Note: the PDK is modified. The flow below ran on IHP SG13G2 with a modified .lib file, in which the cells' delays, pin capacitances and power were randomly rescaled. The results are therefore not those of the original IHP SG13G2. The other PDK files (.lef, .gds, wire RC) are unchanged.

[src/rtl/mem_initiator_if.sv]
// Bundle of request, response and memory-side signals for the load/store initiator.
// The initiator uses the master view; the core/memory environment uses the slave view.
interface mem_initiator_if;
  logic        req_valid;
  logic        req_ready;
  logic        req_write;
  logic [1:0]  req_size;
  logic        req_unsigned;
  logic [31:0] req_addr;
  logic [31:0] req_wdata;
  logic        resp_valid;
  logic [31:0] resp_rdata;
  logic        resp_error;
  logic        mem_write_enable;
  logic [31:0] mem_address;
  logic [31:0] mem_data_out;
  logic [31:0] mem_data_in;

  modport master (
    input  req_valid, req_write, req_size, req_unsigned, req_addr, req_wdata, mem_data_in,
    output req_ready, resp_valid, resp_rdata, resp_error,
    output mem_write_enable, mem_address, mem_data_out
  );

  modport slave (
    output req_valid, req_write, req_size, req_unsigned, req_addr, req_wdata, mem_data_in,
    input  req_ready, resp_valid, resp_rdata, resp_error,
    input  mem_write_enable, mem_address, mem_data_out
  );
endinterface

[src/rtl/mem_initiator.sv]
// Load/store initiator for a word-only synchronous memory: lane extraction for loads,
// read-modify-write for sub-word stores, and rejection of misaligned accesses.
module mem_initiator #(
  parameter int MEM_READ_LATENCY = 1
) (
  input  logic            clk,
  input  logic            rst_n,
  mem_initiator_if.master bus
);

  localparam int CW = $clog2(MEM_READ_LATENCY + 1) + 1;
  localparam logic [CW-1:0] READ_LAST = CW'(MEM_READ_LATENCY);

  typedef enum logic [1:0] {
    IDLE  = 2'b00,
    READ  = 2'b01,
    WRITE = 2'b10,
    RESP  = 2'b11
  } state_t;

  state_t        state_r;
  state_t        state_s;
  logic [CW-1:0] cnt_r;
  logic [CW-1:0] cnt_s;
  logic          write_r;
  logic [1:0]    size_r;
  logic          uns_r;
  logic [31:0]   addr_r;
  logic [15:0]   wdata_r;

  logic          resp_valid_r;
  logic          resp_valid_s;
  logic          resp_error_r;
  logic          resp_error_s;
  logic [31:0]   resp_rdata_r;
  logic [31:0]   resp_rdata_s;
  logic          mem_we_r;
  logic          mem_we_s;
  logic [31:0]   mem_addr_r;
  logic [31:0]   mem_addr_s;
  logic [31:0]   mem_wdata_r;
  logic [31:0]   mem_wdata_s;

  logic          accept_s;
  logic          misaligned_s;

  // Little-endian lane select followed by sign or zero extension.
  function automatic logic [31:0] extract_load(input logic [31:0] word, input logic [1:0] size,
                                               input logic uns, input logic [1:0] lo);
    logic [31:0] sh;
    logic [31:0] res;
    sh  = 32'h0000_0000;
    res = 32'h0000_0000;
    case (size)
      2'b00: begin
        sh  = word >> {lo, 3'b000};
        res = {{24{~uns & sh[7]}}, sh[7:0]};
      end
      2'b01: begin
        sh  = word >> {lo[1], 4'b0000};
        res = {{16{~uns & sh[15]}}, sh[15:0]};
      end
      2'b10:   res = word;
      default: res = 32'h0000_0000;
    endcase
    return res;
  endfunction

  // Replace only the addressed lane of the fetched word with the new store data.
  function automatic logic [31:0] merge_store(input logic [31:0] word, input logic [15:0] wd,
                                              input logic [1:0] size, input logic [1:0] lo);
    logic [31:0] mask;
    logic [31:0] ins;
    case (size)
      2'b00: begin
        mask = 32'h0000_00FF << {lo, 3'b000};
        ins  = {24'h00_0000, wd[7:0]} << {lo, 3'b000};
      end
      2'b01: begin
        mask = 32'h0000_FFFF << {lo[1], 4'b0000};
        ins  = {16'h0000, wd} << {lo[1], 4'b0000};
      end
      default: begin
        mask = 32'h0000_0000;
        ins  = 32'h0000_0000;
      end
    endcase
    return (word & ~mask) | ins;
  endfunction

  // Accept qualification and alignment check on the incoming request.
  always_comb begin
    accept_s     = 1'b0;
    misaligned_s = 1'b0;
    if (state_r == IDLE) begin
      accept_s = bus.req_valid;
    end else begin
      accept_s = 1'b0;
    end
    case (bus.req_size)
      2'b00:   misaligned_s = 1'b0;
      2'b01:   misaligned_s = bus.req_addr[0];
      2'b10:   misaligned_s = |bus.req_addr[1:0];
      default: misaligned_s = 1'b1;
    endcase
  end

  // Next-state logic and READ-phase cycle counter.
  always_comb begin
    state_s = state_r;
    cnt_s   = {CW{1'b0}};
    case (state_r)
      IDLE: begin
        if (accept_s) begin
          if (misaligned_s) begin
            state_s = RESP;
          end else if (bus.req_write && (bus.req_size == 2'b10)) begin
            state_s = WRITE;
          end else begin
            state_s = READ;
          end
        end else begin
          state_s = IDLE;
        end
      end
      READ: begin
        if (cnt_r == READ_LAST) begin
          state_s = write_r ? WRITE : RESP;
        end else begin
          state_s = READ;
          cnt_s   = cnt_r + {{(CW-1){1'b0}}, 1'b1};
        end
      end
      WRITE:   state_s = RESP;
      RESP:    state_s = IDLE;
      default: state_s = IDLE;
    endcase
  end

  // Values the registered outputs take on the coming edge, keyed on the transition.
  always_comb begin
    resp_valid_s = (state_s == RESP);
    resp_error_s = (state_r == IDLE) && (state_s == RESP);
    resp_rdata_s = 32'h0000_0000;
    mem_we_s     = (state_s == WRITE);
    mem_addr_s   = 32'h0000_0000;
    mem_wdata_s  = 32'h0000_0000;
    if ((state_r == READ) && (state_s == RESP)) begin
      resp_rdata_s = extract_load(bus.mem_data_in, size_r, uns_r, addr_r[1:0]);
    end else begin
      resp_rdata_s = 32'h0000_0000;
    end
    if ((state_s == READ) || (state_s == WRITE)) begin
      mem_addr_s = (state_r == IDLE) ? {bus.req_addr[31:2], 2'b00} : {addr_r[31:2], 2'b00};
    end else begin
      mem_addr_s = 32'h0000_0000;
    end
    if ((state_r == IDLE) && (state_s == WRITE)) begin
      mem_wdata_s = bus.req_wdata;
    end else if ((state_r == READ) && (state_s == WRITE)) begin
      mem_wdata_s = merge_store(bus.mem_data_in, wdata_r, size_r, addr_r[1:0]);
    end else begin
      mem_wdata_s = 32'h0000_0000;
    end
  end

  // State, latched request and output registers.
  always_ff @(posedge clk) begin
    if (!rst_n) begin
      state_r      <= IDLE;
      cnt_r        <= {CW{1'b0}};
      write_r      <= 1'b0;
      size_r       <= 2'b00;
      uns_r        <= 1'b0;
      addr_r       <= 32'h0000_0000;
      wdata_r      <= 16'h0000;
      resp_valid_r <= 1'b0;
      resp_error_r <= 1'b0;
      resp_rdata_r <= 32'h0000_0000;
      mem_we_r     <= 1'b0;
      mem_addr_r   <= 32'h0000_0000;
      mem_wdata_r  <= 32'h0000_0000;
    end else begin
      state_r      <= state_s;
      cnt_r        <= cnt_s;
      resp_valid_r <= resp_valid_s;
      resp_error_r <= resp_error_s;
      resp_rdata_r <= resp_rdata_s;
      mem_we_r     <= mem_we_s;
      mem_addr_r   <= mem_addr_s;
      mem_wdata_r  <= mem_wdata_s;
      if (accept_s) begin
        write_r <= bus.req_write;
        size_r  <= bus.req_size;
        uns_r   <= bus.req_unsigned;
        addr_r  <= bus.req_addr;
        wdata_r <= bus.req_wdata[15:0];
      end
    end
  end

  // rst_n gating keeps ready low and blocks any write strobe while reset is held.
  assign bus.req_ready        = (state_r == IDLE) && rst_n;
  assign bus.mem_write_enable = mem_we_r && rst_n;
  assign bus.mem_address      = mem_addr_r;
  assign bus.mem_data_out     = mem_wdata_r;
  assign bus.resp_valid       = resp_valid_r;
  assign bus.resp_error       = resp_error_r;
  assign bus.resp_rdata       = resp_rdata_r;

endmodule

[src/flat_wrapper.sv]
// flat-port wrapper written by rule: the top's interface ports become plain ports
module mem_initiator_flat 
#(
  parameter int MEM_READ_LATENCY = 1
)
  (clk, rst_n, bus_req_valid, bus_req_write, bus_req_size, bus_req_unsigned, bus_req_addr, bus_req_wdata, bus_mem_data_in, bus_req_ready, bus_resp_valid, bus_resp_rdata, bus_resp_error, bus_mem_write_enable, bus_mem_address, bus_mem_data_out);
  mem_initiator_if bus_i ();
  input  logic clk;
  input  logic rst_n;
  input wire logic [$bits(bus_i.req_valid)-1:0] bus_req_valid;
  input wire logic [$bits(bus_i.req_write)-1:0] bus_req_write;
  input wire logic [$bits(bus_i.req_size)-1:0] bus_req_size;
  input wire logic [$bits(bus_i.req_unsigned)-1:0] bus_req_unsigned;
  input wire logic [$bits(bus_i.req_addr)-1:0] bus_req_addr;
  input wire logic [$bits(bus_i.req_wdata)-1:0] bus_req_wdata;
  input wire logic [$bits(bus_i.mem_data_in)-1:0] bus_mem_data_in;
  output wire logic [$bits(bus_i.req_ready)-1:0] bus_req_ready;
  output wire logic [$bits(bus_i.resp_valid)-1:0] bus_resp_valid;
  output wire logic [$bits(bus_i.resp_rdata)-1:0] bus_resp_rdata;
  output wire logic [$bits(bus_i.resp_error)-1:0] bus_resp_error;
  output wire logic [$bits(bus_i.mem_write_enable)-1:0] bus_mem_write_enable;
  output wire logic [$bits(bus_i.mem_address)-1:0] bus_mem_address;
  output wire logic [$bits(bus_i.mem_data_out)-1:0] bus_mem_data_out;
  assign bus_i.req_valid = bus_req_valid;
  assign bus_i.req_write = bus_req_write;
  assign bus_i.req_size = bus_req_size;
  assign bus_i.req_unsigned = bus_req_unsigned;
  assign bus_i.req_addr = bus_req_addr;
  assign bus_i.req_wdata = bus_req_wdata;
  assign bus_i.mem_data_in = bus_mem_data_in;
  assign bus_req_ready = bus_i.req_ready;
  assign bus_resp_valid = bus_i.resp_valid;
  assign bus_resp_rdata = bus_i.resp_rdata;
  assign bus_resp_error = bus_i.resp_error;
  assign bus_mem_write_enable = bus_i.mem_write_enable;
  assign bus_mem_address = bus_i.mem_address;
  assign bus_mem_data_out = bus_i.mem_data_out;
  mem_initiator #(.MEM_READ_LATENCY(MEM_READ_LATENCY)) u_core (.clk(clk), .rst_n(rst_n), .bus(bus_i));
endmodule
[config.mk]
export PLATFORM = ihp-sg13g2
export DESIGN_NAME = mem_initiator_flat
export DESIGN_NICKNAME = d
export VERILOG_FILES = /design/src/rtl/mem_initiator_if.sv /design/src/rtl/mem_initiator.sv /design/src/flat_wrapper.sv
export SDC_FILE = /design/constraint.sdc
export NUM_CORES = 1
export LEC_CHECK = 0
export ABC_AREA = 1
export BUFFER_PORTS_ARGS = -buffer_cell sg13g2_buf_2
export CAP_MARGIN = 30
export CORE_ASPECT_RATIO = 2
export CORE_UTILIZATION = 40
export CTS_CLUSTER_DIAMETER = 50
export DETAILED_ROUTE_END_ITERATION = 16
export LIB_FILES = /design/modified/sg13g2_stdcell_typ_1p20V_25C.lib
export SYNTH_ARGS = -nofsm -noshare
export SYNTH_HDL_FRONTEND = slang
export SYNTH_SLANG_ARGS = --single-unit
[constraint.sdc]
create_clock -name clk -period 2 [get_ports clk]
set_input_delay 0.3 -clock clk [delete_from_list [all_inputs] [get_ports clk]]
set_output_delay 0.3 -clock clk [all_outputs]
set_load 0.05 [all_outputs]
[ihp-sg13g2_excerpts/config.mk]
# From ihp-sg13g2/config.mk (excerpt)
# A value set with ?= is a default, which the design's own settings replace.
export DONT_USE_CELLS += \
sg13g2_lgcp_1 \
sg13g2_sighold \
sg13g2_slgcp_1 \
sg13g2_dfrbp_2
export CORE_MARGIN ?= 17.5
export PLACE_DENSITY ?= 0.65
export MIN_ROUTING_LAYER    ?= Metal2
export MAX_ROUTING_LAYER    ?= Metal5
[ihp-sg13g2_excerpts/tech.lef]
# From ihp-sg13g2/lef/sg13g2_tech.lef (excerpt)
LAYER Metal2
  TYPE ROUTING ;
  DIRECTION VERTICAL ;
  PITCH 0.48 ;
  WIDTH 0.20 ;
END Metal2
LAYER Metal3
  TYPE ROUTING ;
  DIRECTION HORIZONTAL ;
  PITCH 0.42 ;
  WIDTH 0.20 ;
END Metal3
LAYER Metal4
  TYPE ROUTING ;
  DIRECTION VERTICAL ;
  PITCH 0.48 ;
  WIDTH 0.20 ;
END Metal4
LAYER Metal5
  TYPE ROUTING ;
  DIRECTION HORIZONTAL ;
  PITCH 0.42 ;
  WIDTH 0.20 ;
END Metal5
# From ihp-sg13g2/lef/sg13g2_stdcell.lef (excerpt)
SITE CoreSite
  CLASS CORE ;
  SIZE 0.48 BY 3.78 ;
END CoreSite
[ihp-sg13g2_excerpts/setRC.tcl]
# From ihp-sg13g2/setRC.tcl (excerpt)
# kohm/um and pF/um, for estimates until the routed wires are extracted.
set_layer_rc -layer Metal2 -resistance 2.53519E-03 -capacitance 1.69121E-04
set_layer_rc -layer Metal3 -resistance 1.54329E-03 -capacitance 1.82832E-04
set_layer_rc -layer Metal4 -resistance 6.31424E-04 -capacitance 1.66454E-04
set_layer_rc -layer Metal5 -resistance 6.84051E-04 -capacitance 8.57431E-05
set_wire_rc -signal -resistance 2.07259E-03 -capacitance 1.73072E-04
set_wire_rc -clock -resistance 2.48603E-03 -capacitance 1.44812E-04
[ihp-sg13g2_excerpts/modified/cells.lib]
/* modified .lib (not the original values) */
/* An excerpt, not the whole library; the values are the modified ones that the flow read. It holds,
   for a selection of cell families, the type with the most total area after synthesis of the first
   run. It also covers part of the worst setup path after layout of the first run. Some of that
   path's arcs have their delay table, with only the index points near the path's slews and loads.
   Where several tables fit an arc's edges, the slowest sets its delay; tables that set no delay on
   this path are left out. Further tables are examples, with their first few index points only.
   Everything else is left out. */
/* /design/modified/sg13g2_stdcell_typ_1p20V_25C.lib (modified) */
library (sg13g2_stdcell_typ_1p20V_25C) {
  delay_model : table_lookup;
  capacitive_load_unit (1,pf);
  leakage_power_unit : "1pW";
  time_unit : "1ns";
  voltage_unit : "1V";
  nom_voltage : 1.2;
  power_lut_template (POWER_7x7ds1) {
    variable_1 : input_transition_time;
    variable_2 : total_output_net_capacitance;
  }
  lu_table_template (TIMING_DELAY_7x7ds1) {
    variable_1 : input_net_transition;
    variable_2 : total_output_net_capacitance;
  }
  power_lut_template (passive_POWER_7x1ds1) {
    variable_1 : input_transition_time;
  }
  cell (sg13g2_a21oi_1) {
    area : 9.072;
    cell_leakage_power : 100.74;
    pin (Y) {
      direction : "output";
      function : "!((A1*A2)+B1)";
      timing () {
        related_pin : "B1";
        timing_sense : negative_unate;
        timing_type : combinational;
        when : "(A1 * !A2)";
        cell_rise (TIMING_DELAY_7x7ds1) {
          index_1 ("0.0186, 0.0966");
          index_2 ("0.001, 0.0234");
          values ( \
            "0.0539872, 0.217016", \
            "0.0871985, 0.260005" \
          );
        }
      }
      internal_power () {
        related_pin : "B1";
        rise_power (POWER_7x7ds1) {
          index_1 ("0.0186, 0.0966");
          index_2 ("0.001, 0.0234, 0.039");
          values ( \
            "0.00339536, 0.00407281, 0.00401031", \
            "0.00330536, 0.00369602, 0.00376873" \
          );
        }
      }
    }
    pin (A1) {
      direction : "input";
      capacitance : 0.00343587;
    }
    pin (A2) {
      direction : "input";
      capacitance : 0.00347642;
    }
    pin (B1) {
      direction : "input";
      capacitance : 0.00328125;
    }
  }
  cell (sg13g2_and2_1) {
    area : 9.072;
    cell_leakage_power : 121.097;
    pin (X) {
      direction : "output";
      function : "(A*B)";
      timing () {
        related_pin : "A";
        timing_sense : positive_unate;
        timing_type : combinational;
        cell_rise (TIMING_DELAY_7x7ds1) {
          index_1 ("0.0186, 0.0966, 0.174");
          index_2 ("0.001, 0.0234, 0.039");
          values ( \
            "0.078894, 0.160748, 0.212754", \
            "0.1172, 0.200212, 0.252128", \
            "0.142337, 0.226332, 0.278517" \
          );
        }
      }
    }
    pin (A) {
      direction : "input";
      capacitance : 0.00361044;
    }
    pin (B) {
      direction : "input";
      capacitance : 0.00360129;
    }
  }
  cell (sg13g2_buf_1) {
    area : 7.2576;
    cell_leakage_power : 165.475;
    pin (X) {
      direction : "output";
      function : "A";
      timing () {
        related_pin : "A";
        timing_sense : positive_unate;
        timing_type : combinational;
        cell_rise (TIMING_DELAY_7x7ds1) {
          index_1 ("0.0186, 0.0966, 0.174");
          index_2 ("0.001, 0.0234, 0.039");
          values ( \
            "0.0402577, 0.0934052, 0.128702", \
            "0.0672092, 0.120875, 0.156229", \
            "0.0840683, 0.138331, 0.173618" \
          );
        }
      }
    }
    pin (A) {
      direction : "input";
      capacitance : 0.00230866;
    }
  }
  cell (sg13g2_dfrbpq_1) {
    area : 48.9888;
    cell_leakage_power : 893.403;
    pin (Q) {
      direction : "output";
      function : "IQ";
      timing () {
        related_pin : "CLK";
        timing_sense : non_unate;
        timing_type : rising_edge;
        cell_rise (TIMING_DELAY_7x7ds1) {
          index_1 ("0.0186, 0.0966");
          index_2 ("0.001, 0.0234");
          values ( \
            "0.12036, 0.170598", \
            "0.14929, 0.199971" \
          );
        }
      }
    }
    pin (CLK) {
      direction : "input";
      capacitance : 0.0026312;
      internal_power () {
        rise_power (passive_POWER_7x1ds1) {
          index_1 ("0.0186, 0.0966, 0.174");
          values ( \
            "0.0161283, 0.0155643, 0.0156029" \
          );
        }
      }
    }
    pin (D) {
      direction : "input";
      capacitance : 0.00134864;
    }
    pin (RESET_B) {
      direction : "input";
      capacitance : 0.00483233;
    }
    ff (IQ,IQN) {
      clear : "RESET_B'";
      clocked_on : "CLK";
      next_state : "D";
    }
  }
  cell (sg13g2_inv_1) {
    area : 5.4432;
    cell_leakage_power : 116.556;
    pin (Y) {
      direction : "output";
      function : "!(A)";
      timing () {
        related_pin : "A";
        timing_sense : negative_unate;
        timing_type : combinational;
        cell_rise (TIMING_DELAY_7x7ds1) {
          index_1 ("0.0186, 0.0966, 0.174");
          index_2 ("0.001, 0.0234, 0.039");
          values ( \
            "0.0166574, 0.0687665, 0.103791", \
            "0.0322651, 0.103177, 0.139597", \
            "0.040062, 0.130434, 0.171102" \
          );
        }
      }
    }
    pin (A) {
      direction : "input";
      capacitance : 0.00321154;
    }
  }
  cell (sg13g2_nand2_2) {
    area : 10.8864;
    cell_leakage_power : 213.591;
    pin (Y) {
      direction : "output";
      function : "!(A*B)";
      timing () {
        related_pin : "A";
        timing_sense : negative_unate;
        timing_type : combinational;
        cell_rise (TIMING_DELAY_7x7ds1) {
          index_1 ("0.0186, 0.0966");
          index_2 ("0.001, 0.0468");
          values ( \
            "0.0267827, 0.113568", \
            "0.0510532, 0.169451" \
          );
        }
      }
    }
    pin (A) {
      direction : "input";
      capacitance : 0.00609487;
    }
    pin (B) {
      direction : "input";
      capacitance : 0.00622731;
    }
  }
  cell (sg13g2_nor2_1) {
    area : 7.2576;
    cell_leakage_power : 80.4358;
    pin (Y) {
      direction : "output";
      function : "!(A+B)";
      internal_power () {
        related_pin : "B";
        rise_power (POWER_7x7ds1) {
          index_1 ("0.0186, 0.0966");
          index_2 ("0.001, 0.0234, 0.039");
          values ( \
            "0.0019538, 0.00231924, 0.00232143", \
            "0.00188083, 0.00209769, 0.00212875" \
          );
        }
      }
    }
    pin (A) {
      direction : "input";
      capacitance : 0.00288865;
    }
    pin (B) {
      direction : "input";
      capacitance : 0.00277311;
    }
  }
  cell (sg13g2_nor3_2) {
    area : 16.3296;
    pin (Y) {
      direction : "output";
      function : "!(A+B+C)";
      timing () {
        related_pin : "B";
        timing_sense : negative_unate;
        timing_type : combinational;
        cell_fall (TIMING_DELAY_7x7ds1) {
          index_1 ("0.0186, 0.0966");
          index_2 ("0.001, 0.0468");
          values ( \
            "0.0213169, 0.064811", \
            "0.0434702, 0.103245" \
          );
        }
      }
    }
    pin (A) {
      direction : "input";
      capacitance : 0.00547171;
    }
    pin (B) {
      direction : "input";
      capacitance : 0.00546421;
    }
    pin (C) {
      direction : "input";
      capacitance : 0.00529326;
    }
  }
  cell (sg13g2_o21ai_1) {
    area : 9.072;
    cell_leakage_power : 184.894;
    pin (Y) {
      direction : "output";
      function : "!((A1+A2)*B1)";
      timing () {
        related_pin : "A2";
        timing_sense : negative_unate;
        timing_type : combinational;
        cell_fall (TIMING_DELAY_7x7ds1) {
          index_1 ("0.0186, 0.0966, 0.174");
          index_2 ("0.001, 0.0234");
          values ( \
            "0.029885, 0.101591", \
            "0.0475499, 0.128243", \
            "0.0572062, 0.150216" \
          );
        }
      }
    }
    pin (A1) {
      direction : "input";
      capacitance : 0.0032704;
    }
    pin (A2) {
      direction : "input";
      capacitance : 0.00324038;
    }
    pin (B1) {
      direction : "input";
      capacitance : 0.00311334;
    }
  }
  cell (sg13g2_tiehi) {
    area : 7.2576;
    cell_leakage_power : 96.3897;
    pin (L_HI) {
      direction : "output";
      function : "1";
    }
  }
}
The following results are with the modified .lib, not the original.
Yosys cells after proc, flatten, opt, wreduce, memory -nomap -nowiden. Cells that the tools add are included. W data, S select, Z words.

Flip-flop bits (word level): 155. Logic and storage cells: 72. Output and inout bits: 100.

Add/sub/neg operators: 1. Shift operators: 6. Eq/ne operators: 11. Bitwise gates (word level): 8. Mux-type cells: 18. Reduce and logical (&&, ||, !) cells: 15.

Operators by type and width (number): $mux W32 (7); $pmux W32 S2 (2); $pmux W32 S3 (1); $and A32 B32 Y32 (1); $not A32 Y32 (1); $or A32 B32 Y32 (1); $shl A16 B5 Y32 (1); $shl A16 B5 Y32 const A (1); $shl A8 B5 Y32 (1); $shl A8 B5 Y32 const A (1); $shr A32 B5 Y16 (1); $shr A32 B5 Y8 (1); $eq A2 B2 Y1 const B (6); $eq A2 B1 Y1 const B (5); $mux W2 (4); $pmux W2 S4 (1); $logic_and A1 B1 Y1 (7); $logic_not A2 Y1 (3); $reduce_and A2 Y1 (2); $not A1 Y1 (3); $pmux W1 S3 (1); $reduce_or A3 Y1 (1); $add A2 B1 Y2 const B (1); $and A1 B1 Y1 (2); other kinds (3) (4).

Longest topological paths before layout. Gate-level depths: netlist of the first run.

Depth in word-level cells: 15. Depth in mapped cells: 13.

Worst setup path before layout of the first run. OpenSTA, ideal clock, no wires.

Path type: input to register. Start: input bus_req_addr[0]. End: register u_core.mem_wdata_r[14], in the netlist u_core.bus.mem_data_out[14]. Required time: 1910 ps. Setup time: 90 ps. Stages: 12. Arrival time: 949 ps. Path slack: 960 ps. Cells stage by stage: nor2_1 -> inv_1 -> nor3_1 -> nor2_1 -> nor2_1 -> o21ai_1 -> buf_1 -> buf_4 -> buf_2 -> nor3_1 -> nor2_1 -> nor2b_1.

Word-level cells in the longest chain between the ends: 9. Elaborated cells on any way between the ends: 10. Those cells by class: 1 x eq/ne; 6 x mux; 3 x reduce/logical.

RTL lines: start: declaration (line flat_wrapper.sv:14) `input wire logic [$bits(bus_i.req_addr)-1:0] bus_req_addr;`; $reduce_or A2 Y1 (line mem_initiator.sv:103) `2'b10: misaligned_s = |bus.req_addr[1:0];`; $pmux W1 S3 * (line mem_initiator.sv:100) `case (bus.req_size)`; $mux W2 * (line mem_initiator.sv:115) `if (misaligned_s) begin`; $mux W2 * (line mem_initiator.sv:114) `if (accept_s) begin`; $pmux W2 S4 * (line mem_initiator.sv:112) `case (state_r)`; $eq A2 B2 Y1 * (line mem_initiator.sv:158, mem_initiator.sv:160); $logic_and A1 B1 Y1 (line mem_initiator.sv:160) `end else if ((state_r == READ) && (state_s == WRITE)) begin`; $mux W32 (line mem_initiator.sv:160); $mux W32 * (line mem_initiator.sv:158) `if ((state_r == IDLE) && (state_s == WRITE)) begin`; end signal: assignment (line mem_initiator.sv:191) `mem_wdata_r <= mem_wdata_s;`; end: declaration (line mem_initiator.sv:41) `logic [31:0] mem_wdata_r;`.

Mark *: on every way between the ends. The rest lies on a longest branch, timed or not. A chain may end at the register's enable or synchronous reset.

Final worst setup path of the first run.
Start: register u_core.state_r[1]. End: register u_core.addr_r[9].

Word-level cells in the longest chain between the ends: 2.

RTL lines: start: declaration (line mem_initiator.sv:21) `state_t state_r;`; start signal: assignment (line mem_initiator.sv:184) `state_r <= state_s;`; $logic_not A2 Y1 (line mem_initiator.sv:95) `if (state_r == IDLE) begin`; $mux W1 (line mem_initiator.sv:95); end signal: assignment (line mem_initiator.sv:196) `addr_r <= bus.req_addr;`; end: declaration (line mem_initiator.sv:28) `logic [31:0] addr_r;`.

Every way passes these cells.

Cells and area after synthesis of the first run, for the excerpt's cell types.
Instances and area: dfrbpq_1 (number 153, area 7495.3 um^2); nor2_1 (number 273, area 1981.3 um^2); a21oi_1 (number 83, area 753.0 um^2); inv_1 (number 133, area 723.9 um^2); o21ai_1 (number 65, area 589.7 um^2); buf_1 (number 48, area 348.4 um^2); nand2_2 (number 3, area 32.7 um^2); nor3_2 (number 2, area 32.7 um^2); and2_1 (number 1, area 9.1 um^2); tiehi (number 1, area 7.3 um^2); types not in the excerpt (11) (number 225, area 2062.7 um^2); total (number 987, area 14035.9 um^2).

Slew, load and delay along the final worst setup path of the first run. Extracted parasitics: loads include the wires, and delays are computed at the effective capacitance, not at the whole load.

Path type: register to register. Clock arrival at the launching flip-flop: 0.2880 ns.

Arc by arc: dfrbpq_1 (timing arc CLK to Q, edges rise to rise, input wire delay 0.0000 ns, input transition 0.0201 ns, fanout 4, load capacitance 0.0200 pF, cell delay 0.1632 ns); nor3_2 (timing arc B to Y, edges rise to fall, input wire delay 0.0002 ns, input transition 0.0681 ns, fanout 5, load capacitance 0.0199 pF, cell delay 0.0575 ns); inv_1 (timing arc A to Y, edges fall to rise, input wire delay 0.0001 ns, input transition 0.0420 ns, fanout 7, load capacitance 0.0349 pF, cell delay 0.1050 ns); buf_1 (timing arc A to X, edges rise to rise, input wire delay 0.0003 ns, input transition 0.1188 ns, fanout 6, load capacitance 0.0281 pF, cell delay 0.1362 ns); buf_1 (timing arc A to X, edges rise to rise, input wire delay 0.0006 ns, input transition 0.0978 ns, fanout 6, load capacitance 0.0246 pF, cell delay 0.1237 ns); buf_1 (timing arc A to X, edges rise to rise, input wire delay 0.0003 ns, input transition 0.0864 ns, fanout 6, load capacitance 0.0274 pF, cell delay 0.1262 ns); buf_1 (timing arc A to X, edges rise to rise, input wire delay 0.0002 ns, input transition 0.0954 ns, fanout 6, load capacitance 0.0260 pF, cell delay 0.1262 ns); buf_1 (timing arc A to X, edges rise to rise, input wire delay 0.0002 ns, input transition 0.0909 ns, fanout 7, load capacitance 0.0302 pF, cell delay 0.1342 ns); buf_1 (timing arc A to X, edges rise to rise, input wire delay 0.0002 ns, input transition 0.1046 ns, fanout 5, load capacitance 0.0211 pF, cell delay 0.1170 ns); o21ai_1 (timing arc A2 to Y, edges rise to fall, input wire delay 0.0002 ns, input transition 0.0759 ns, fanout 1, load capacitance 0.0048 pF, cell delay 0.0560 ns); a21oi_1 (timing arc B1 to Y, edges fall to rise, input wire delay 0.0001 ns, input transition 0.0432 ns, fanout 1, load capacitance 0.0038 pF, cell delay 0.0852 ns).

Arrival time: 1.5209 ns. Required time: 2.1874 ns. Path slack: 0.6664 ns.

The following results are with the modified .lib, not the original.
==> results of run 1 <==
==> state kept, by name, summed over array words and instances, names as in the netlist <==
signal and count:
u_core.uns_r 1, u_core.state_r 2, u_core.cnt_r 2, u_core.bus.mem_data_out 32, u_core.bus.mem_address 30, u_core.write_r 1
u_core.mem_we_r 1, u_core.addr_r 32, u_core.bus.resp_rdata 32, u_core.size_r 2, u_core.wdata_r 16, u_core.bus.resp_error 1
u_core.bus.resp_valid 1
==> cells by family (layout without fill, tap and decap cells) <==
logic type             after synthesis  count (layout)  synth area share [%]
AO/OA/AOI/OAI                      155             155                  10.1
buffers and inverters              204             486                  9.13
flip-flops                         153             153                  53.4
other                                2             155                 0.103
AND/OR/NAND/NOR                    473             473                  27.3
==> per-layer routing <==
metal / vias to the layer above / track usage (%) / wire, um
Metal1: 3944 / - / -
Metal2: 3136 / 24.8 / 18100
Metal3: 255 / 12.2 / 13300
Metal4: 0 / 1.25 / 2570
Metal5: - / 0 / 0
==> how the worst max path moves through the flow <==
stage,from,end,slack [ns],cells past startpoint
floorplan,bus_req_addr[0],u_core.bus.mem_data_out[14]$_SDFF_PN0_,0.96,12
global placement,bus_req_valid,u_core.addr_r[8]$_SDFFE_PN0P_,0.49,12
detailed placement,bus_req_valid,u_core.addr_r[9]$_SDFFE_PN0P_,0.45,12
CTS,u_core.state_r[1]$_SDFF_PN0_,u_core.addr_r[9]$_SDFFE_PN0P_,0.67,10
global route,u_core.state_r[1]$_SDFF_PN0_,u_core.addr_r[9]$_SDFFE_PN0P_,0.50,10
finish,u_core.state_r[1]$_SDFF_PN0_,u_core.addr_r[9]$_SDFFE_PN0P_,0.67,10
==> stage by stage <==
| step | utilization [%] | hold slack (ns) |
|---|---|---|
| 2_1_floorplan | - | 0.189 |
| 3_3_place_gp | 49.7 | 0.195 |
| 3_5_place_dp | 49.7 | 0.204 |
| 4_1_cts | 54.2 | 0.136 |
| 5_1_grt | 54.2 | 0.122 |
| 6_report | 54.2 | 0.159 |
==> worst reg2reg max path, stage delays in order, from the launching register on <==
cell and delay [ns]:
dfrbpq_1 0.16, nor3_2 0.06, inv_1 0.11, buf_1 0.14
buf_1 0.12, buf_1 0.13, buf_1 0.13, buf_1 0.13
buf_1 0.12, o21ai_1 0.06, a21oi_1 0.09
==> synth_stat cells (all sizes together) <==
| library cell | count |
|---|---|
| a21oi | 83 |
| nor2 | 278 |
| buf | 65 |
| a22oi | 7 |
| and2 | 1 |
| tielo | 1 |
| nor2b | 51 |
| nor3 | 137 |
| nor4 | 1 |
| dfrbpq | 153 |
| o21ai | 65 |
| inv | 139 |
| tiehi | 1 |
| nand2 | 5 |
==> report_power, final <==
group	switching (mW)	internal, mW
clock network	1.05	3.14
registers	0.0612	6.60
logic	1.04	0.515
==> cell type report <==
class	count	area, um^2
Clock buffer	56	1570
Multi-Input combinational cell	628	5250
Timing Repair Buffer	291	2470
Tie cell	155	1120
Sequential cell	153	7500
Fill cell	2088	15800
Inverter	139	767
==> impl_metrics.csv, run 1 <==
group,metric,value,unit
detailed_routing,firstDrtPassIters,5,
hold_path,hp-class,"input pin to flip-flop",
clock_tree,htreeDepth,5,
layout,syn_to_final_growth,33.1,%
layout,layout_common_cells,"273 x nor2_1, 207 x buf_2, 153 x dfrbpq_1, 153 x tiehi, 135 x nor3_1",
layout,diodes,0,
floorplan,die_height,300,um
critical_path,cp-start-kind,"flip-flop",
synthesis,syn-cell-area,14000,um^2
placement,pre_cts_slack,0.447,ns
floorplan,core_area,34400,um^2
critical_path,required,2.19,ns
grt,grt_use_total,9.15,%
detailed_routing,routed_wl,33900,um
pwr,finalPower,12.4,mW
placement,portBuffers,200,
critical_path,crit_buf_inv,7,
synthesis,netlist_instances,987,
critical_path,critical_path.top_delay_family,"buffers and inverters",
timing,final_hold_viol_count,0,
critical_path,cpPeakStageDelay,0.16,ns
critical_path,crit_chain,"nor3_2 > inv_1 > buf_1 > buf_1 > buf_1 > buf_1 > buf_1 > buf_1 > o21ai_1 > a21oi_1",
timing,fmax,750,MHz
detailed_routing,drt-wirelength-per-cell,23.8,um
timing,final_max_slew_viol_count,0,
critical_path,rr_startpoint,"u_core.state_r[1]$_SDFF_PN0_",
timing,clock_skew,0.00629,ns
clock_tree,clk_path_buf_depth,3,
layout,fin_area,18700,um^2
clock_tree,cts.sinks,153,
critical_path,r2r_cells,10,
grt,grt_pass1_wl,50200,um
pwr,irDropWorstVdd,0.00618,V
grt,antenna_found_initial,0,
pwr,leakage,1720,nW
run_status,violations,"max-fanout violations",
critical_path,criticalPathCategory,"flip-flop to flip-flop",
floorplan,std_cell_rows,69,
timing,relSlewSlack,87.6,%
layout,fin_nets,1520,
detailed_routing,ant_nets,0,
floorplan,top_level_ports,203,
synthesis,yosysTopAreaCellShare,53.4,%
layout,instances_no_fill,1422,
clock_tree,clock_latency,0.29,ns
hold_path,hp-start,"bus_req_unsigned",
timing,setup_tns,0,ns
synthesis,synth_largest_area_cell,"dfrbpq_1",
grt,grt-ovfl-total,0,
timing,setup_violations,0,
critical_path,regToRegSetupSlack,0.67,ns
timing,layout_min_cycle_time,1.33,ns
synthesis,ys_ff_latch,153,
placement,place.gp.congestion,0.546,
clock_tree,postCtsHoldBufs,0,
detailed_routing,initialDrtViolationCount,522,
critical_path,r2r-end,"u_core.addr_r[9]$_SDFFE_PN0P_",
detailed_routing,drc_errors,0,
clock_tree,clk_pin_slew,0.02,ns
clock_tree,cts_setup_buffers,0,
hold_path,holdPathStages,3,
detailed_routing,via_count,7335,
grt,grt_max_degree,17,
synthesis,ys_warn_count,1,
synthesis,seq_area_frac_synth,53.4,%
floorplan,die-area,50200,um^2
floorplan,nWellTaps,0,
layout,final_layout_size_suffix_gt1_share,19.2,%
hold_path,min_to,"u_core.uns_r$_SDFFE_PN0P_",
critical_path,worst_setup_path_end_kind,"flip-flop",
placement,dp.cells,1366,
critical_path,crit_arrival,1.52,ns
grt,grt_pass1_vias,7139,
timing,setup_ws,0.666,ns
run_status,status,"complete, but fails checks",
timing,post-route-period-util,66.7,%
clock_tree,cts_tree,"built",
floorplan,chipWidth,167,um
layout,layout.cells.most_common,"nor2_1",
critical_path,cpMostUsedCell,"buf_1",
clock_tree,cts.repair.resized,0,
floorplan,initial_core_util,40.8,%
clock_tree,cts-root-buf,"buf_8",
detailed_routing,via_per_inst,5.16,
synthesis,synth_area_leaders,"dfrbpq_1 53%, nor2_1 14%, nor3_1 8.7%",
clock_tree,cts_inserted_buffers,49,
timing,fanout_violations,1,
pwr,power.density,664,nW/um^2
timing,rsz0062_at_grt,"false",
placement,dp_hpwl,28100,um
flow_run,maxCapViolations,0,
synthesis,syn_avg_cell_area,14.2,um^2
critical_path,crit_slowest_cell,"dfrbpq_1",
synthesis,synth_cell_type_count,21,
timing,tightest_slew,0.310,ns
placement,placed_area,17100,um^2
critical_path,critical_path_peak_fanout,7,
Power figures use the tool's default switching activity.
==> run 2, diff against run 1 <==
--- a/config.mk
+++ b/config.mk
@@ -5,7 +5,7 @@
 export SDC_FILE = /design/constraint.sdc
 export NUM_CORES = 1
 export LEC_CHECK = 0
-export ABC_AREA = 1
+export ABC_AREA = 0
 export BUFFER_PORTS_ARGS = -buffer_cell sg13g2_buf_2
 export CAP_MARGIN = 30
 export CORE_ASPECT_RATIO = 2
==> constraint.sdc (replaced) <==
create_clock -name clk -period 1.36 [get_ports clk]
set_input_delay 0.204 -clock clk [delete_from_list [all_inputs] [get_ports clk]]
set_output_delay 0.204 -clock clk [all_outputs]
set_load 0.05 [all_outputs]
The following results are with the modified .lib, not the original.
==> impl_metrics.csv, run 2 <==
group,metric,value,unit
critical_path,regToRegSetupSlack,0.12,ns
synthesis,synth_cell_type_count,28,
floorplan,core_area,32600,um^2
floorplan,nWellTaps,0,
synthesis,ys_top_cells_by_count,"153 x dfrbpq_1, 107 x mux2_1, 67 x nor2_1",
grt,grt_pass1_vias,6174,
grt,grt-ovfl-total,0,
critical_path,r2r_cells,6,
critical_path,critical_path_peak_fanout,8,
clock_tree,cts-root-buf,"buf_8",
clock_tree,clk_pin_slew,0.02,ns
timing,setup_violations,0,
layout,n_fill_cell,1809,
critical_path,cpPeakStageDelay,0.26,ns
detailed_routing,initialDrtViolationCount,434,
critical_path,path_depth,6,
synthesis,synth.most_common_cell,"dfrbpq_1",
timing,layout_min_cycle_time,1.24,ns
floorplan,top_level_ports,203,
detailed_routing,via_count,5941,
layout,final_layout_size_suffix_gt1_share,24.6,%
detailed_routing,ant_nets,0,
synthesis,ys_warn_count,1,
timing,fmax,806,MHz
clock_tree,htreeDepth,5,
grt,grt_max_degree,17,
timing,final_max_slew_viol_count,0,
placement,pre_cts_slack,-0.0295,ns
run_status,status,"complete, but fails checks",
grt,antenna_found_initial,0,
synthesis,netlist_instances,686,
detailed_routing,drt-wirelength-per-cell,26.7,um
detailed_routing,routed_wl,29900,um
critical_path,cp-start-kind,"flip-flop",
critical_path,crit_buf_inv,2,
critical_path,required,1.55,ns
timing,setup_tns,0,ns
clock_tree,postCtsHoldBufs,0,
timing,final_hold_viol_count,0,
critical_path,r2r-end,"u_core.bus.resp_rdata[27]$_SDFF_PN0_",
synthesis,synth_area_leaders,"dfrbpq_1 56%, mux2_1 15%, and2_1 4.0%",
clock_tree,clk_path_buf_depth,3,
critical_path,rr_startpoint,"u_core.state_r[0]$_SDFF_PN0_",
placement,place.gp.congestion,0.503,
timing,fanout_violations,1,
floorplan,initial_core_util,40.9,%
clock_tree,cts_tree,"built",
timing,clock_skew,0.00555,ns
hold_path,hp-class,"input pin to flip-flop",
placement,dp_hpwl,24100,um
synthesis,seq_area_frac_synth,56.3,%
critical_path,crit_arrival,1.43,ns
clock_tree,cts_inserted_buffers,49,
grt,grt_use_total,8.45,%
critical_path,crit_path_start,"u_core.state_r[0]$_SDFF_PN0_",
clock_tree,cts.sinks,153,
synthesis,syn-cell-area,13300,um^2
timing,rsz0062_at_grt,"false",
timing,setup_ws,0.119,ns
layout,diodes,0,
layout,fin_nets,1215,
timing,post-route-period-util,91.3,%
floorplan,chipWidth,164,um
grt,grt_pass1_wl,44500,um
flow_run,maxCapViolations,0,
critical_path,crit_chain,"buf_1 > nand2b_1 > a21oi_1 > nand4_1 > buf_1 > a21oi_1",
critical_path,worst_setup_path_end_kind,"flip-flop",
critical_path,worstSetupEndpoint,"u_core.bus.resp_rdata[27]$_SDFF_PN0_",
placement,placed_area,16400,um^2
placement,portBuffers,200,
floorplan,die-area,48100,um^2
timing,relSlewSlack,88.9,%
timing,tightest_slew,0.279,ns
pwr,power.density,1010,nW/um^2
pwr,leakage,1660,nW
layout,syn_to_final_growth,35.2,%
detailed_routing,firstDrtPassIters,4,
synthesis,yosysTopAreaCellShare,56.3,%
floorplan,die_height,293,um
pwr,finalPower,18.1,mW
run_status,violations,"max-fanout violations",
timing,whs,0.0527,ns
floorplan,std_cell_rows,67,
synthesis,synth_largest_area_cell,"dfrbpq_1",
layout,layout_common_cells,"214 x buf_2, 153 x dfrbpq_1, 153 x tiehi",
critical_path,crit_slowest_cell,"nand4_1",
detailed_routing,drc_errors,0,
pwr,irDropWorstVdd,0.0275,V
critical_path,criticalPathCategory,"flip-flop to flip-flop",
clock_tree,cts.repair.resized,0,
critical_path,critical_path.top_delay_family,"simple AND/OR/NAND/NOR gates",
layout,fin_area,18000,um^2
clock_tree,clock_latency,0.29,ns
synthesis,ys_ff_latch,153,
synthesis,synth_ff_type,"dfrbpq_1",
synthesis,syn_avg_cell_area,19.4,um^2
detailed_routing,via_per_inst,5.32,
layout,layout.cells.most_common,"buf_2",
==> run 2: final cells by class <==
cell class                      instances  area [um^2]  share of cell area, %
Clock buffer                           56         1570                   8.71
Timing Repair Buffer                  284         2560                   14.2
Inverter                                4         21.8                  0.121
Sequential cell                       153         7500                   41.6
Tie cell                              155         1120                   6.25
Multi-Input combinational cell        465         5240                   29.1
==> run 2: tightest hold or removal path: cells and delay by family <==
kind                   cells  cell delay (ns)
buffers and inverters      1             0.05
AND/OR/NAND/NOR            2             0.07
==> run 2: cells by family after synthesis <==
kind of cell	after synthesis	synth area share, %
flops	153	56.3
compound gates	84	6.27
buf+inv	66	4.30
simple gates	273	18.4
other cells	2	0.109
mux	107	14.6
xor+xnor	1	0.109
==> run 2: worst min path at each step <==
| stage | startpoint | endpoint | slack (ns) | cells after the start |
|---|---|---|---|---|
| floorplan | u_core.cnt_r[0]$_SDFF_PP0_ | u_core.cnt_r[0]$_SDFF_PP0_ | 0.20 | 1 |
| global placement | u_core.cnt_r[0]$_SDFF_PP0_ | u_core.cnt_r[0]$_SDFF_PP0_ | 0.21 | 1 |
| detailed placement | u_core.cnt_r[0]$_SDFF_PP0_ | u_core.cnt_r[0]$_SDFF_PP0_ | 0.21 | 1 |
| CTS | bus_req_wdata[19] | u_core.bus.mem_data_out[19]$_SDFF_PN0_ | 0.01 | 3 |
| global route | bus_req_wdata[15] | u_core.bus.mem_data_out[15]$_SDFF_PN0_ | 0.03 | 3 |
| finish | bus_req_wdata[31] | u_core.bus.mem_data_out[31]$_SDFF_PN0_ | 0.05 | 3 |
==> run 2: through the flow <==
step                std cells  util, %
finish                   1117     55.3
global route             1117     55.3
CTS                      1116     55.2
global placement         1060     50.4
floorplan                 839        -
detailed placement       1060     50.4
==> run 2: power breakdown <==
part | switching, mW | total, mW | internal (mW)
clock | 1.53 | 6.14 | 4.61
sequential | 0.104 | 9.68 | 9.57
combinational | 1.22 | 2.30 | 1.09
total | 2.85 | 18.1 | 15.3
==> run 2: what timing repair did <==
item / CTS / global route
hold endpoints to repair: 0 / 0
setup buffers: 0 / 1
endpoints found under the setup margin: 0 / 28
==> run 2: routing by layer <==
metal | vias to the layer above | wire length, um | global-route usage [%]
Metal2 | 2602 | 17000 | 23.0
Metal5 | - | 0 | 0
Metal1 | 3185 | - | -
Metal3 | 154 | 12000 | 11.9
Metal4 | 0 | 856 | 0
==> run 3, diff against run 2 <==
--- a/config.mk
+++ b/config.mk
@@ -8,11 +8,14 @@
 export ABC_AREA = 0
 export BUFFER_PORTS_ARGS = -buffer_cell sg13g2_buf_2
 export CAP_MARGIN = 30
+export CELL_PAD_IN_SITES_DETAIL_PLACEMENT = 0
+export CELL_PAD_IN_SITES_GLOBAL_PLACEMENT = 1
 export CORE_ASPECT_RATIO = 2
 export CORE_UTILIZATION = 40
 export CTS_CLUSTER_DIAMETER = 50
 export DETAILED_ROUTE_END_ITERATION = 16
 export LIB_FILES = /design/modified/sg13g2_stdcell_typ_1p20V_25C.lib
+export PLACE_DENSITY_LB_ADDON = 0.1
 export SYNTH_ARGS = -nofsm -noshare
 export SYNTH_HDL_FRONTEND = slang
 export SYNTH_SLANG_ARGS = --single-unit
The following results are with the modified .lib, not the original.
==> impl_metrics.csv, run 3 (same netlist as run 2, synthesis figures left out) <==
group,metric,value,unit
critical_path,regToRegSetupSlack,0.1,ns
clock_tree,cts_inserted_buffers,49,
timing,clock_skew,0.00684,ns
floorplan,initial_core_util,40.9,%
grt,grt_pass1_vias,6318,
floorplan,chipWidth,164,um
layout,fin_util,55.3,%
grt,grt-ovfl-total,0,
layout,regArea,7500,um^2
timing,setup_violations,0,
clock_tree,cts-root-buf,"buf_8",
detailed_routing,via_per_inst,5.21,
timing,setup_ws,0.0985,ns
timing,whs,0.0496,ns
layout,fin_area,18000,um^2
grt,grt_use_total,8.43,%
placement,placed_area,16400,um^2
timing,fmax,793,MHz
placement,pre_cts_slack,-0.0293,ns
detailed_routing,ant_nets,0,
pwr,irDropWorstVdd,0.0358,V
placement,portBuffers,200,
clock_tree,clock_latency,0.29,ns
timing,post-route-period-util,92.8,%
timing,fanout_violations,1,
hold_path,hp-class,"input pin to flip-flop",
clock_tree,clk_path_buf_depth,3,
floorplan,std_cell_rows,67,
layout,layout_common_cells,"214 x buf_2, 153 x dfrbpq_1, 153 x tiehi",
layout,syn_to_final_growth,35.2,%
flow_run,maxCapViolations,0,
critical_path,required,1.55,ns
placement,place.gp.congestion,0.523,
timing,final_hold_viol_count,0,
timing,relSlewSlack,87.7,%
grt,grt_pass1_wl,44700,um
critical_path,worst_setup_path_end_kind,"flip-flop",
timing,setup_tns,0,ns
layout,diodes,0,
floorplan,die-area,48100,um^2
layout,final_layout_size_suffix_gt1_share,24.5,%
clock_tree,htreeDepth,5,
timing,final_max_slew_viol_count,0,
layout,n_fill_cell,1860,
detailed_routing,drt-wirelength-per-cell,26.5,um
placement,dp.cells,1067,
timing,layout_min_cycle_time,1.26,ns
critical_path,cp-start-kind,"flip-flop",
clock_tree,cts_tree,"built",
detailed_routing,firstDrtPassIters,4,
pwr,finalPower,18.0,mW
floorplan,nWellTaps,0,
clock_tree,cts.sinks,153,
critical_path,critical_path_peak_fanout,8,
layout,layout.cells.most_common,"buf_2",
detailed_routing,routed_wl,29800,um
detailed_routing,initialDrtViolationCount,266,
pwr,leakage,1630,nW
layout,fin_nets,1222,
clock_tree,postCtsHoldBufs,0,
run_status,status,"complete, but fails checks",
floorplan,die_height,293,um
floorplan,top_level_ports,203,
grt,antenna_found_initial,0,
floorplan,core_area,32600,um^2
layout,instances_no_fill,1124,
clock_tree,clk_pin_slew,0.02,ns
run_status,violations,"max-fanout violations",
detailed_routing,via_count,5855,
critical_path,criticalPathCategory,"flip-flop to flip-flop",
timing,tightest_slew,0.309,ns
critical_path,crit_arrival,1.45,ns
detailed_routing,drc_errors,0,
layout,multi_input_area,5240,um^2
grt,grt_max_degree,17,
placement,dp_hpwl,24400,um
pwr,power.density,1000,nW/um^2
==> run 3: layout make-up <==
| class | instances | area share, % |
|---|---|---|
| multi-input combinational | 465 | 29.1 |
| sequential | 153 | 41.6 |
| inverter | 4 | 0.121 |
| tie | 155 | 6.24 |
| clock buffer | 56 | 8.70 |
| timing repair buffer | 291 | 14.2 |
==> run 3: worst paths after layout <==
check                             start                                endpoint  depth (start not counted)
max          u_core.cnt_r[1]$_SDFF_PP0_   u_core.bus.mem_address[15]$_SDFF_PN0_                          7
min                   bus_req_wdata[24]  u_core.bus.mem_data_out[24]$_SDFF_PN0_                          3
max reg2reg  u_core.cnt_r[1]$_SDFF_PP0_   u_core.bus.mem_address[15]$_SDFF_PN0_                          7
min reg2reg  u_core.cnt_r[0]$_SDFF_PP0_              u_core.cnt_r[0]$_SDFF_PP0_                          1
==> run 3: worst max-delay path, stage by stage (launching register included) <==
cell	delay [ns]
dfrbpq_1	0.14
nand3b_1	0.18
a21o_1	0.19
a21o_1	0.16
xor2_1	0.14
buf_4	0.13
buf_1	0.07
and3_1	0.14
==> run 3: per-layer routing <==
layer | GRT usage [%] | wire length (um)
Metal2 | 21.4 | 16100
Metal3 | 13.0 | 13200
Metal4 | 0 | 526
Metal5 | 0 | 0
==> run 3: where the power goes <==
group | switching (mW) | internal (mW) | total, mW
Combinational | 1.20 | 1.03 | 2.23
Clock | 1.49 | 4.61 | 6.10
Sequential | 0.108 | 9.58 | 9.68
Total | 2.80 | 15.2 | 18.0
==> run 3: what timing repair did <==
| action | CTS | global route |
|---|---|---|
| setup buffers | 0 | 1 |
| resized for setup | 0 | 3 |
| endpoints found under the hold margin | 0 | 0 |
| setup endpoints to repair | 0 | 58 |
